==> src/rtl/wb_initiator_if.sv <==
// wb_initiator_if: groups the command, response and Wishbone classic
// initiator signals of wb_initiator into one bundle.
//   master : the wb_initiator side. It consumes commands, produces responses
//            and drives the Wishbone bus.
//   slave  : the environment side. It offers commands, consumes responses
//            and plays the Wishbone target.
// Signal groups:
//   cmd_*  : valid/ready command channel (we, addr, wdata, sel)
//   rsp_*  : valid/ready response channel (rdata, err)
//   wbm_*  : Wishbone classic initiator (cyc, stb, we, sel, adr, dat, ack)
interface wb_initiator_if;
  logic        cmd_valid;
  logic        cmd_ready;
  logic        cmd_we;
  logic [31:0] cmd_addr;
  logic [31:0] cmd_wdata;
  logic [3:0]  cmd_sel;

  logic        rsp_valid;
  logic        rsp_ready;
  logic [31:0] rsp_rdata;
  logic        rsp_err;

  logic        wbm_cyc_o;
  logic        wbm_stb_o;
  logic        wbm_we_o;
  logic [3:0]  wbm_sel_o;
  logic [31:0] wbm_adr_o;
  logic [31:0] wbm_dat_o;
  logic [31:0] wbm_dat_i;
  logic        wbm_ack_i;

  modport master (
    input  cmd_valid, cmd_we, cmd_addr, cmd_wdata, cmd_sel,
    output cmd_ready,
    output rsp_valid, rsp_rdata, rsp_err,
    input  rsp_ready,
    output wbm_cyc_o, wbm_stb_o, wbm_we_o, wbm_sel_o, wbm_adr_o, wbm_dat_o,
    input  wbm_dat_i, wbm_ack_i
  );

  modport slave (
    output cmd_valid, cmd_we, cmd_addr, cmd_wdata, cmd_sel,
    input  cmd_ready,
    input  rsp_valid, rsp_rdata, rsp_err,
    output rsp_ready,
    input  wbm_cyc_o, wbm_stb_o, wbm_we_o, wbm_sel_o, wbm_adr_o, wbm_dat_o,
    output wbm_dat_i, wbm_ack_i
  );
endinterface

==> src/rtl/wb_initiator.sv <==
// wb_initiator: converts one valid/ready command into a single Wishbone
// classic cycle and returns the result on a valid/ready response channel.
// Only one transaction is outstanding at a time.
// A cycle that sees no ack within TIMEOUT bus cycles is aborted. The abort
// returns rsp_err = 1 and rsp_rdata = 0.
// Parameters:
//   TIMEOUT : the maximum number of bus cycles waited for ack (1..65535)
// Ports:
//   clock   : the single clock. All logic uses the rising edge.
//   reset_n : the asynchronous active-low reset. The integrator releases it
//             synchronously to clock.
//   bus     : the command, response and Wishbone signals (master modport)
module wb_initiator #(
  parameter int unsigned TIMEOUT = 255
) (
  input  logic           clock,
  input  logic           reset_n,
  wb_initiator_if.master bus
);

  typedef enum logic [1:0] {
    IDLE,
    BUS,
    RESP
  } state_t;

  // The counter holds the bus cycles already waited. It reaches TIMEOUT on
  // the same edge that ends the TIMEOUT-th cycle, so the abort is taken
  // when the count is TIMEOUT-1 and ack is still low.
  localparam logic [15:0] LAST_WAIT = 16'(TIMEOUT - 1);

  state_t      state_q;
  state_t      state_d;
  logic [15:0] wait_cnt_q;

  logic        accept;
  logic        acked;
  logic        timed_out;

  logic        we_q;
  logic [3:0]  sel_q;
  logic [31:0] adr_q;
  logic [31:0] dat_q;
  logic [31:0] rdata_q;
  logic        err_q;

  always_ff @(posedge clock or negedge reset_n) begin
    if (!reset_n) begin
      state_q <= IDLE;
    end else begin
      state_q <= state_d;
    end
  end

  always_comb begin
    state_d   = state_q;
    accept    = 1'b0;
    acked     = 1'b0;
    timed_out = 1'b0;
    case (state_q)
      IDLE: begin
        if (bus.cmd_valid) begin
          accept  = 1'b1;
          state_d = BUS;
        end
      end
      BUS: begin
        // ack has priority over a timeout on the same edge.
        if (bus.wbm_ack_i) begin
          acked   = 1'b1;
          state_d = RESP;
        end else if (wait_cnt_q == LAST_WAIT) begin
          timed_out = 1'b1;
          state_d   = RESP;
        end
      end
      RESP: begin
        if (bus.rsp_ready) begin
          state_d = IDLE;
        end
      end
      default: state_d = IDLE;
    endcase
  end

  always_ff @(posedge clock or negedge reset_n) begin
    if (!reset_n) begin
      wait_cnt_q <= '0;
      we_q       <= 1'b0;
      sel_q      <= '0;
      adr_q      <= '0;
      dat_q      <= '0;
      rdata_q    <= '0;
      err_q      <= 1'b0;
    end else begin
      if (accept) begin
        wait_cnt_q <= '0;
        we_q       <= bus.cmd_we;
        sel_q      <= bus.cmd_sel;
        adr_q      <= bus.cmd_addr;
        dat_q      <= bus.cmd_wdata;
      end else if (state_q == BUS && !bus.wbm_ack_i) begin
        wait_cnt_q <= wait_cnt_q + 16'd1;
      end

      if (acked) begin
        rdata_q <= we_q ? '0 : bus.wbm_dat_i;
        err_q   <= 1'b0;
      end else if (timed_out) begin
        rdata_q <= '0;
        err_q   <= 1'b1;
      end
    end
  end

  // The handshake and strobe outputs come straight from the state register.
  // This way reset drops cyc/stb at once, and the two can never differ.
  assign bus.cmd_ready = (state_q == IDLE);
  assign bus.wbm_cyc_o = (state_q == BUS);
  assign bus.wbm_stb_o = (state_q == BUS);
  assign bus.rsp_valid = (state_q == RESP);

  assign bus.wbm_we_o  = we_q;
  assign bus.wbm_sel_o = sel_q;
  assign bus.wbm_adr_o = adr_q;
  assign bus.wbm_dat_o = dat_q;
  assign bus.rsp_rdata = rdata_q;
  assign bus.rsp_err   = err_q;

endmodule

==> src/flat_wrapper.sv <==
// flat-port wrapper written by rule: the top's interface ports become plain ports
module wb_initiator_flat 
#(
  parameter int unsigned TIMEOUT = 255
)
  (clock, reset_n, bus_cmd_valid, bus_cmd_we, bus_cmd_addr, bus_cmd_wdata, bus_cmd_sel, bus_cmd_ready, bus_rsp_valid, bus_rsp_rdata, bus_rsp_err, bus_rsp_ready, bus_wbm_cyc_o, bus_wbm_stb_o, bus_wbm_we_o, bus_wbm_sel_o, bus_wbm_adr_o, bus_wbm_dat_o, bus_wbm_dat_i, bus_wbm_ack_i);
  wb_initiator_if bus_i ();
  input  logic clock;
  input  logic reset_n;
  input wire logic [$bits(bus_i.cmd_valid)-1:0] bus_cmd_valid;
  input wire logic [$bits(bus_i.cmd_we)-1:0] bus_cmd_we;
  input wire logic [$bits(bus_i.cmd_addr)-1:0] bus_cmd_addr;
  input wire logic [$bits(bus_i.cmd_wdata)-1:0] bus_cmd_wdata;
  input wire logic [$bits(bus_i.cmd_sel)-1:0] bus_cmd_sel;
  output wire logic [$bits(bus_i.cmd_ready)-1:0] bus_cmd_ready;
  output wire logic [$bits(bus_i.rsp_valid)-1:0] bus_rsp_valid;
  output wire logic [$bits(bus_i.rsp_rdata)-1:0] bus_rsp_rdata;
  output wire logic [$bits(bus_i.rsp_err)-1:0] bus_rsp_err;
  input wire logic [$bits(bus_i.rsp_ready)-1:0] bus_rsp_ready;
  output wire logic [$bits(bus_i.wbm_cyc_o)-1:0] bus_wbm_cyc_o;
  output wire logic [$bits(bus_i.wbm_stb_o)-1:0] bus_wbm_stb_o;
  output wire logic [$bits(bus_i.wbm_we_o)-1:0] bus_wbm_we_o;
  output wire logic [$bits(bus_i.wbm_sel_o)-1:0] bus_wbm_sel_o;
  output wire logic [$bits(bus_i.wbm_adr_o)-1:0] bus_wbm_adr_o;
  output wire logic [$bits(bus_i.wbm_dat_o)-1:0] bus_wbm_dat_o;
  input wire logic [$bits(bus_i.wbm_dat_i)-1:0] bus_wbm_dat_i;
  input wire logic [$bits(bus_i.wbm_ack_i)-1:0] bus_wbm_ack_i;
  assign bus_i.cmd_valid = bus_cmd_valid;
  assign bus_i.cmd_we = bus_cmd_we;
  assign bus_i.cmd_addr = bus_cmd_addr;
  assign bus_i.cmd_wdata = bus_cmd_wdata;
  assign bus_i.cmd_sel = bus_cmd_sel;
  assign bus_cmd_ready = bus_i.cmd_ready;
  assign bus_rsp_valid = bus_i.rsp_valid;
  assign bus_rsp_rdata = bus_i.rsp_rdata;
  assign bus_rsp_err = bus_i.rsp_err;
  assign bus_i.rsp_ready = bus_rsp_ready;
  assign bus_wbm_cyc_o = bus_i.wbm_cyc_o;
  assign bus_wbm_stb_o = bus_i.wbm_stb_o;
  assign bus_wbm_we_o = bus_i.wbm_we_o;
  assign bus_wbm_sel_o = bus_i.wbm_sel_o;
  assign bus_wbm_adr_o = bus_i.wbm_adr_o;
  assign bus_wbm_dat_o = bus_i.wbm_dat_o;
  assign bus_i.wbm_dat_i = bus_wbm_dat_i;
  assign bus_i.wbm_ack_i = bus_wbm_ack_i;
  wb_initiator #(.TIMEOUT(TIMEOUT)) u_core (.clock(clock), .reset_n(reset_n), .bus(bus_i));
endmodule
==> config.mk <==
export PLATFORM = asap7
export DESIGN_NAME = wb_initiator_flat
export DESIGN_NICKNAME = d
export VERILOG_FILES = /design/src/rtl/wb_initiator_if.sv /design/src/rtl/wb_initiator.sv /design/src/flat_wrapper.sv
export SDC_FILE = /design/constraint.sdc
export NUM_CORES = 1
export LEC_CHECK = 0
export ABC_AREA = 1
export BUFFER_PORTS_ARGS = -buffer_cell BUFx2_ASAP7_75t_R
export CORE_MARGIN = 1.5
export CORE_UTILIZATION = 45
export CORNER = TC
export CTS_CLUSTER_SIZE = 25
export DETAILED_ROUTE_END_ITERATION = 10
export GPL_ROUTABILITY_DRIVEN = 0
export GPL_TIMING_DRIVEN = 0
export PLACE_DENSITY_LB_ADDON = 0.25
export SLEW_MARGIN = 20
export SYNTH_ARGS = -nofsm -noshare
export SYNTH_HDL_FRONTEND = slang
export SYNTH_SLANG_ARGS = --single-unit
==> constraint.sdc <==
# times in ps, capacitances in fF
create_clock -name clock -period 265 [get_ports clock]
set_input_delay 66.25 -clock clock [delete_from_list [all_inputs] [get_ports clock]]
set_output_delay 66.25 -clock clock [all_outputs]
set_load 2 [all_outputs]
==> results of run 1 <==
worst max path at each step:
stage,endpoint,slack (ps),cells after the start
floorplan,u_core.bus.rsp_rdata[10],13,6
global placement,u_core.wait_cnt_q[5],-14,1
detailed placement,u_core.bus.rsp_rdata[7],-2,6
CTS,bus_wbm_stb_o,-24,4
global route,bus_wbm_stb_o,-32,4
finish,bus_wbm_stb_o,-24,4
registers in the layout, summed over array words and instances, names as in the netlist:
name	cells
u_core.bus.rsp_rdata	32
u_core.bus.wbm_adr_o	32
u_core.bus.wbm_dat_o	32
u_core.wait_cnt_q	16
u_core.bus.wbm_sel_o	4
u_core.state_q	2
u_core.bus.rsp_err	1
u_core.bus.wbm_we_o	1
cell usage after synthesis:
cell type	n
NOR2x2	3
AO21x1	73
BUFx6f	2
BUFx2	20
INVx1	145
BUFx12f	3
OR2x2	2
BUFx3	2
BUFx4f	2
OA21x2	2
AND2x2	12
AND2x4	1
INVx2	1
NAND3x1	7
NAND3x2	1
AOI211x1	1
AOI21x1	2
INVx4	2
NAND2x1	23
OR3x1	33
AND3x1	8
AO31x2	1
DFFASRHQNx1	120
NAND2x2	4
OAI21x1	38
TIEHIx1	1
NOR2x1	98
per-layer routing:
metal	vias to the layer above	routed length, um	global-route usage (%)
M5	0	157	5.19
M1	2590	-	-
M4	154	186	3.60
M6	0	0	0
M7	-	0	0
M3	425	977	15.3
M2	3543	733	18.3
area by class of cell:
cell class | instances | share of cell area (%)
timing repair buffer | 310 | 19.8
clock buffer | 19 | 3.03
sequential | 120 | 36.5
tie | 120 | 4.21
multi-input combinational | 309 | 24.2
inverter | 148 | 5.30
tap | 100 | 2.34
clock inverter | 13 | 1.59
buffer | 27 | 3.05
kinds of logic (layout without fill, tap and decap cells):
group	Yosys count	after routing
and+or+nand+nor	192	192
buffers and inverters	177	517
DFF	120	120
AOI/OAI and AO/OA	117	117
other	1	120
through the flow:
| stage | instances | area, um^2 | setup TNS, ps | setup slack, ps |
|---|---|---|---|---|
| 3_5_place_dp | 1040 | 109 | -19.5 | -1.86 |
| 5_1_grt | 1166 | 125 | -490 | -31.9 |
| 3_3_place_gp | 1037 | 108 | -1114 | -14.1 |
| 6_report | 1166 | 125 | -228 | -23.7 |
| 2_1_floorplan | 726 | 89.9 | 0 | 12.9 |
| 4_1_cts | 1083 | 117 | -96.7 | -24.2 |
where the power goes:
group          switching [mW]  internal [mW]  leakage, nW
clock                   0.261          0.325         7.32
combinational           0.651          0.652         63.9
sequential              0.166          0.794         19.7
worst reg2reg max path, stage by stage (launching register included):
cell	delay [ps]
DFFASRHQNx1	70
INVx4	13
AND2x4	21
BUFx3	23
NAND2x2	25
INVx4	11
AO31x2	30
BUFx6f	24
BUFx12f	19
OAI21x1	16
what timing repair did:
action / CTS / global route
pin swaps: 3 / 5
endpoints found under the setup margin: 49 / 116
gates cloned: 0 / 4
hold buffers: 1 / 65
hold endpoints to repair: 23 / 65
setup buffers: 11 / 16
gates resized for setup: 25 / 34
==> results.ini, run 1 <==
[clocking]
clk_latency_ps = 83
cts_sinks = 120
cts-root-buf = BUFx4
htreeDepth = 4
cts_buffer_depth = 2
cts_buffers = 17
cts_tree = done
clk_pin_slew_ps = 15

[critical_path]
crit_required_ps = 199
crit_path_start_kind = flop
crit_type = flop to output pin
r2r_start = u_core.state_q[0]
r2r_cells = 9
r2r-end = u_core.bus.rsp_rdata[20]
cpMaxStageDelayCell = DFFASRHQNx1
crit_family = flip-flops
crit_top_cell = BUFx6f
r2r_setup_slack_ps = -8
critical_path_buf_inv_count = 3
cp_cell_sequence = INVx4, AND2x4, BUFx6f, BUFx6f
critPathArrivalTime_ps = 222
startpoint = u_core.state_q[0]
endpoint_kind = output pin
crit_fanout = 3
max_stage_delay_ps = 73

[min_path]
hold_path.class = primary input to flop
hold_path_depth = 2
hold_start = bus_cmd_addr[20]
hold_path_end = u_core.bus.wbm_adr_o[20]

[sta]
min_period_ps = 289
maxSlewViolCount = 0
whs_ps = 4.60
finalHoldViolations = 0
worst_slack_ps = -23.7
rsz0062_at_grt = true
slew_headroom_pct = 75.9
finalSetupViolCount = 30
worst_pin_slew_ps = 77.1
fmaxAchievable_mhz = 3460
fin_crit_sh_pct = 109
skew_ps = 5.74

[synth]
synth.ff_latch_count = 120
yosys.area_share.simple_pct = 21.2
synth_xor_area_share_pct = 0
synth_top_cell_by_area = DFFASRHQNx1
synth_comb_area_leader = simple AND/OR/NAND/NOR gates
synth_area_leaders = DFFASRHQNx1 54%, NOR2x1 10%, AO21x1 7.5%, INVx1 7.5%, OAI21x1 5.2%
yosys.area.top_type_share_pct = 53.7
synthAdderAreaFrac_pct = 0
synth_seq_area_share_pct = 53.7
netlist_area_um2 = 84.7
synth_compound_area_share_pct = 13.8
syn_inst = 607
synth.avg_cell_area_um2 = 0.140
synth_cell_types = 27
yosysWarnings = 1

[global_route]
track_usage_pct = 8.53
grt_max_degree = 35
overflow = 0
grt_first_pass_wirelength_mm = 3.04
grt_pass1_vias = 5895

[finish]
post-route-util_pct = 67.7
n_fill_cell = 990
nets = 1159
regArea_um2 = 45.5
multi_input_area_um2 = 30.2
layout-drive-gt1-share_pct = 37.8
mostFrequentLayoutCell = BUFx2
diodes = 0
area_delta_synth_final_pct = 47.3
mostFrequentLayoutCells = 277 x BUFx2, 144 x INVx1, 120 x DFFASRHQNx1, 120 x TIEHIx1, 98 x NOR2x1

[die]
rows = 50
io_pins = 212
dieHeight_um = 16.7
die_x_um = 16.7
core_area_um2 = 184
fp.dieArea_um2 = 280
initial_utilization_pct = 45.9

[drt]
via_per_inst = 5.76
wirelength_mm = 2.06
drc_errors = 0
drtIter0Drc = 169
final_antenna_net_count = 0
avgRoutedWirePerCell_um = 1.76
dr.pass1.iters = 4
num_vias = 6712

[placed_design]
dp_hpwl_mm = 1.54
port_buffers = 211

[power_and_ir_drop]
power_mw = 2.85
powerDensity_nw_per_um2 = 22800
p_leak_nw = 90.9
ir_worst_vdd_mv = 7.53

[job]
drv_cap = 0

[run_status]
violations = setup timing
status = finished with violations

Power figures use the tool's default switching activity.
==> run 2: changes to the inputs <==
Settings changed: TNS_END_PERCENT set to 1.
==> run 2 against run 1 <==
  * The run still ends with setup timing unresolved
  * Critical path depth unchanged
  * Wire length down 3.6%
  * Die area unchanged
  * Combinational power down 6%
  * Hold slack better by 0.58 ps
  * Via count down 2.4%
  * Register-to-register slack about the same
  * Highest routed layer unchanged
==> results.ini, run 2 (synthesized netlist as in run 1, its figures left out) <==
[power_and_ir_drop]
powerDensity_nw_per_um2 = 22800
power_switching_mw = 1.06
power.internal_mw = 1.71
combinationalPowerShare_pct = 44.1
power.share.clock_pct = 21.2
swShare_pct = 38.2
seqPwrFrac_pct = 34.7
ir_worst_vdd_mv = 7.65
power_mw = 2.76
p_leak_nw = 84.6

[drt]
dr_wl_m3_um = 935
drtIter0Drc = 171
avgRoutedWirePerCell_um = 1.74
drc_errors = 0
m4_length_um = 180
wl_m2_um = 707
final_antenna_net_count = 0
dr.pass1.iters = 4
num_vias = 6549
via_per_inst = 5.73
wirelength_mm = 1.98

[sta]
min_period_ps = 287
fin_crit_sh_pct = 108
finalHoldViolations = 0
slew_headroom_pct = 76.1
worst_slack_ps = -21.5
finalSetupViolCount = 28
rsz0062_at_grt = true
maxSlewViolCount = 0
worst_pin_slew_ps = 76.5
skew_ps = 5.59
fmaxAchievable_mhz = 3490
tns_ps = -187

[die]
rows = 50
io_pins = 212
dieHeight_um = 16.7
initial_utilization_pct = 45.9
core_area_um2 = 184
fp.dieArea_um2 = 280
die_x_um = 16.7

[critical_path]
critPathArrivalTime_ps = 220
cp_cell_sequence = INVx4, AND2x4, BUFx6f, BUFx6f
crit_type = flop to output pin
crit_fanout = 3
endpoint_kind = output pin
crit_path_start_kind = flop
cpMaxStageDelayCell = DFFASRHQNx1
crit_top_cell = BUFx6f
crit_required_ps = 199
max_stage_delay_ps = 72

[clocking]
cts-root-buf = BUFx4
clk_latency_ps = 83
cts_tree = done
cts_sinks = 120
cts_buffer_depth = 2
clk_pin_slew_ps = 15
cts_buffers = 17
htreeDepth = 4

[finish]
area_delta_synth_final_pct = 43.0
mostFrequentLayoutCell = BUFx2
multi_input_area_um2 = 29.7
layout-drive-gt1-share_pct = 36.1
regArea_um2 = 45.5
n_fill_cell = 1016
mostFrequentLayoutCells = 282 x BUFx2, 143 x INVx1, 120 x DFFASRHQNx1, 120 x TIEHIx1, 98 x NOR2x1
nets = 1135
design_area_um2 = 121
diodes = 0

[placed_design]
dp_hpwl_mm = 1.54
port_buffers = 211
placed_area_um2 = 109

[global_route]
grt_max_degree = 35
grt_first_pass_wirelength_mm = 3.03
overflow = 0
track_usage_pct = 8.50
grt_pass1_vias = 5853

[job]
drv_cap = 0

[run_status]
violations = setup timing
status = finished with violations

[min_path]
hold_path.class = primary input to flop

==> run 2: cell types whose count changed in the layout (fill, tap and decap cells not counted), moves of 2 or more <==
cell	delta
BUFx12f	-4
BUFx2	+5
BUFx3	-17
BUFx4f	-6
BUFx6f	-2
INVx2	+2
NAND3x1	+3
NAND3x2	-3
==> run 2: power by group through the flow <==
stage          clock, mW  combinational [mW]  sequential, mW
2_1_floorplan          0               0.780           0.955
3_3_place_gp           0                1.13           0.973
4_1_cts            0.592                1.19           0.961
5_1_grt            0.613                1.29           0.975
3_5_place_dp           0                1.15           0.974
6_report           0.586                1.22           0.960
==> run 2: timing repair <==
action	4_1_cts	5_1_grt
setup endpoints to repair	49	119
setup buffers	5	0
hold buffers	1	65
hold endpoints to repair	23	65
pin swaps	1	5
gates resized for setup	21	15
==> run 2: final timing paths <==
check | startpoint | to | slack (ps) | depth (start not counted)
max reg2reg | u_core.state_q[1] | u_core.bus.wbm_adr_o[16] | -7 | 7
max in group asynchronous | reset_n | u_core.bus.rsp_rdata[28] | 151 | 4
max | u_core.state_q[0] | bus_wbm_stb_o | -22 | 4
min | bus_cmd_addr[20] | u_core.bus.wbm_adr_o[20] | 5 | 2
min reg2reg | u_core.bus.rsp_rdata[29] | u_core.bus.rsp_rdata[29] | 56 | 1
min in group asynchronous | reset_n | u_core.bus.wbm_adr_o[3] | 6 | 2
==> run 2: routing by layer <==
metal | share of wire, % | up-vias | GRT usage (%)
M6 | 0 | 0 | 0
M1 | - | 2545 | -
M7 | 0 | - | 0
M5 | 8.0 | 0 | 5.19
M4 | 9.1 | 154 | 3.60
M3 | 47 | 409 | 15.2
M2 | 36 | 3441 | 18.2
==> run 2: cell type report <==
class / count / area share [%]
flip-flops and latches: 120 / 37.6
multi-input cells: 309 / 24.5
repair buffers: 285 / 18.1
inverters: 148 / 5.47
tie cells: 120 / 4.33
clock buffers: 19 / 3.12
plain buffers: 28 / 2.87
well taps: 100 / 2.41
clock inverters: 13 / 1.64
==> run 2: critical path: cells and delay by family, from the launching register on <==
family	cells	cell delay, ps
buf+inv	3	44
simple gates	1	22
flops	1	72
==> run 2: through the flow <==
step	worst slack (ps)	std cells	utilization [%]	hold slack [ps]
2_1_floorplan	12.9	726	-	45.1
6_report	-21.5	1142	65.7	5.18
5_1_grt	-30.0	1142	65.7	-0.0513
3_5_place_dp	-1.86	1040	59.2	56.5
4_1_cts	-24.2	1077	62.8	0.0880
3_3_place_gp	-14.1	1037	58.7	55.9
==> run 3: changes to the inputs <==
Settings changed: RECOVER_POWER set to 50.
Clock period 265 ps to 330 ps, I/O delays scaled along.
==> run 3 against run 2 <==
  * The flow now finishes without violations
  * Setup slack gained 38 ps
  * Sequential power is 20% lower
  * Non-clock buffer count fell by 65
  * Global-route usage down 0.098 points
  * First-iteration DRC count is 27% lower
  * Largest cell class unchanged
  * Largest power group unchanged
==> results.ini, run 3 (synthesized netlist as in run 1, its figures left out) <==
[critical_path]
r2r-end = u_core.wait_cnt_q[10]
critical_path_buf_inv_count = 3
max_stage_delay_ps = 74
critPathArrivalTime_ps = 231
crit_required_ps = 248
r2r_cells = 6
crit_type = flop to output pin
cpMaxStageDelayCell = DFFASRHQNx1
endpoint_kind = output pin
crit_path_start_kind = flop
r2r_setup_slack_ps = 17
crit_fanout = 5
r2r_start = u_core.state_q[1]
crit_family = flip-flops
cp_cell_sequence = INVx4, AND2x4, BUFx3, BUFx6f

[placed_design]
dp_hpwl_mm = 1.54
port_buffers = 211
dp.cells = 1040

[power_and_ir_drop]
ir_worst_vdd_mv = 5.55
combinationalPowerShare_pct = 42.6
power_switching_uw = 832
powerDensity_nw_per_um2 = 18900
swShare_pct = 38.5
power.internal_mw = 1.33
seqPwrFrac_pct = 35.6
p_leak_nw = 76.4
power.share.clock_pct = 21.7

[drt]
avgRoutedWirePerCell_um = 1.78
drc_errors = 0
dr.pass1.iters = 4
num_vias = 6296
drtIter0Drc = 125
wirelength_mm = 1.92
via_per_inst = 5.85
final_antenna_net_count = 0

[finish]
layout-drive-gt1-share_pct = 31.1
mostFrequentLayoutCell = BUFx2
post-route-util_pct = 62.0
mostFrequentLayoutCells = 235 x BUFx2, 145 x INVx1, 120 x DFFASRHQNx1, 120 x TIEHIx1, 100 x NOR2x1
diodes = 0
nets = 1070
area_delta_synth_final_pct = 34.9
final_cells = 1077

[sta]
fmaxAchievable_mhz = 3190
tns_ps = 0
min_period_ps = 313
finalHoldViolations = 0
maxSlewViolCount = 0
skew_ps = 5.63
slew_headroom_pct = 49.1
rsz0062_at_grt = false
worst_pin_slew_ps = 163
fin_crit_sh_pct = 94.9
finalSetupViolCount = 0

[clocking]
clk_pin_slew_ps = 15
cts_tree = done
cts.hold.buffers_added = 0
htreeDepth = 4
cts_sinks = 120
cts-root-buf = BUFx4
clk_latency_ps = 83
cts_buffers = 17
cts_buffer_depth = 2

[global_route]
grt_pass1_vias = 5840
overflow = 0
grt_first_pass_wirelength_mm = 3.00
track_usage_pct = 8.40
grt_max_degree = 35

[min_path]
hold_path.class = primary input to async pin

[die]
rows = 50
dieHeight_um = 16.7
fp.dieArea_um2 = 280
die_x_um = 16.7
core_area_um2 = 184
initial_utilization_pct = 45.9
io_pins = 212

[run_status]
status = finished clean

[job]
drv_cap = 0

[run 3: changes by cell type in the layout (fill, tap and decap cells not counted), sizes merged]
cell	previous run	this run
BUF	332	267
[run 3: per-layer routing]
metal  routed length (um)  track usage (%)  vias to the layer above  part of all wire (%)
M4                    181             3.61                      177                   9.4
M5                    197             5.19                        0                    10
M2                    703             18.1                     3297                    37
M7                      0                0                        -                     0
M3                    839             14.9                      406                    44
M6                      0                0                        0                     0
M1                      -                -                     2416                     -
[run 3: worst max path at each step]
stage,startpoint,end,cells after the start
final,u_core.state_q[0],bus_wbm_stb_o,4
after global routing,u_core.state_q[0],bus_wbm_stb_o,4
after CTS,u_core.state_q[1],bus_wbm_stb_o,3
after detailed placement,bus_wbm_ack_i,u_core.wait_cnt_q[10],7
after global placement,reset_n,u_core.wait_cnt_q[5],1
after floorplan,u_core.state_q[1],u_core.bus.rsp_rdata[10],6
[run 3: cell type report]
cell class | count | area (um^2)
tie | 120 | 5.25
buffer | 29 | 2.92
fill | 1073 | 70.2
timing repair buffer | 219 | 16.1
multi-input combinational | 309 | 29.3
inverter | 148 | 6.58
tap | 100 | 2.92
sequential | 120 | 45.5
clock inverter | 13 | 1.98
clock buffer | 19 | 3.78
[run 3: timing repair]
item | CTS | global route
gates cloned | 0 | 0
pin swaps | 1 | 0
resized for setup | 4 | 1
setup buffers | 0 | 5
setup endpoints to repair | 2 | 2
[run 3: power by group through the flow]
stage / registers (mW) / logic, mW / clock network (mW)
after floorplan: 0.767 / 0.626 / 0
after global placement: 0.781 / 0.911 / 0
after detailed placement: 0.782 / 0.922 / 0
after CTS: 0.775 / 0.928 / 0.475
after global routing: 0.783 / 0.976 / 0.492
final: 0.771 / 0.923 / 0.470
[run 3: metrics by stage]
stage	instance area [um^2]	setup slack, ps	hold WS, ps	power (mW)
after floorplan	89.9	77.9	54.8	1.39
final	114	16.7	11.7	2.16
after detailed placement	109	48.9	56.5	1.70
after global placement	108	34.7	55.9	1.69
after CTS	115	0.357	6.67	2.18
after global routing	114	6.77	7.61	2.25
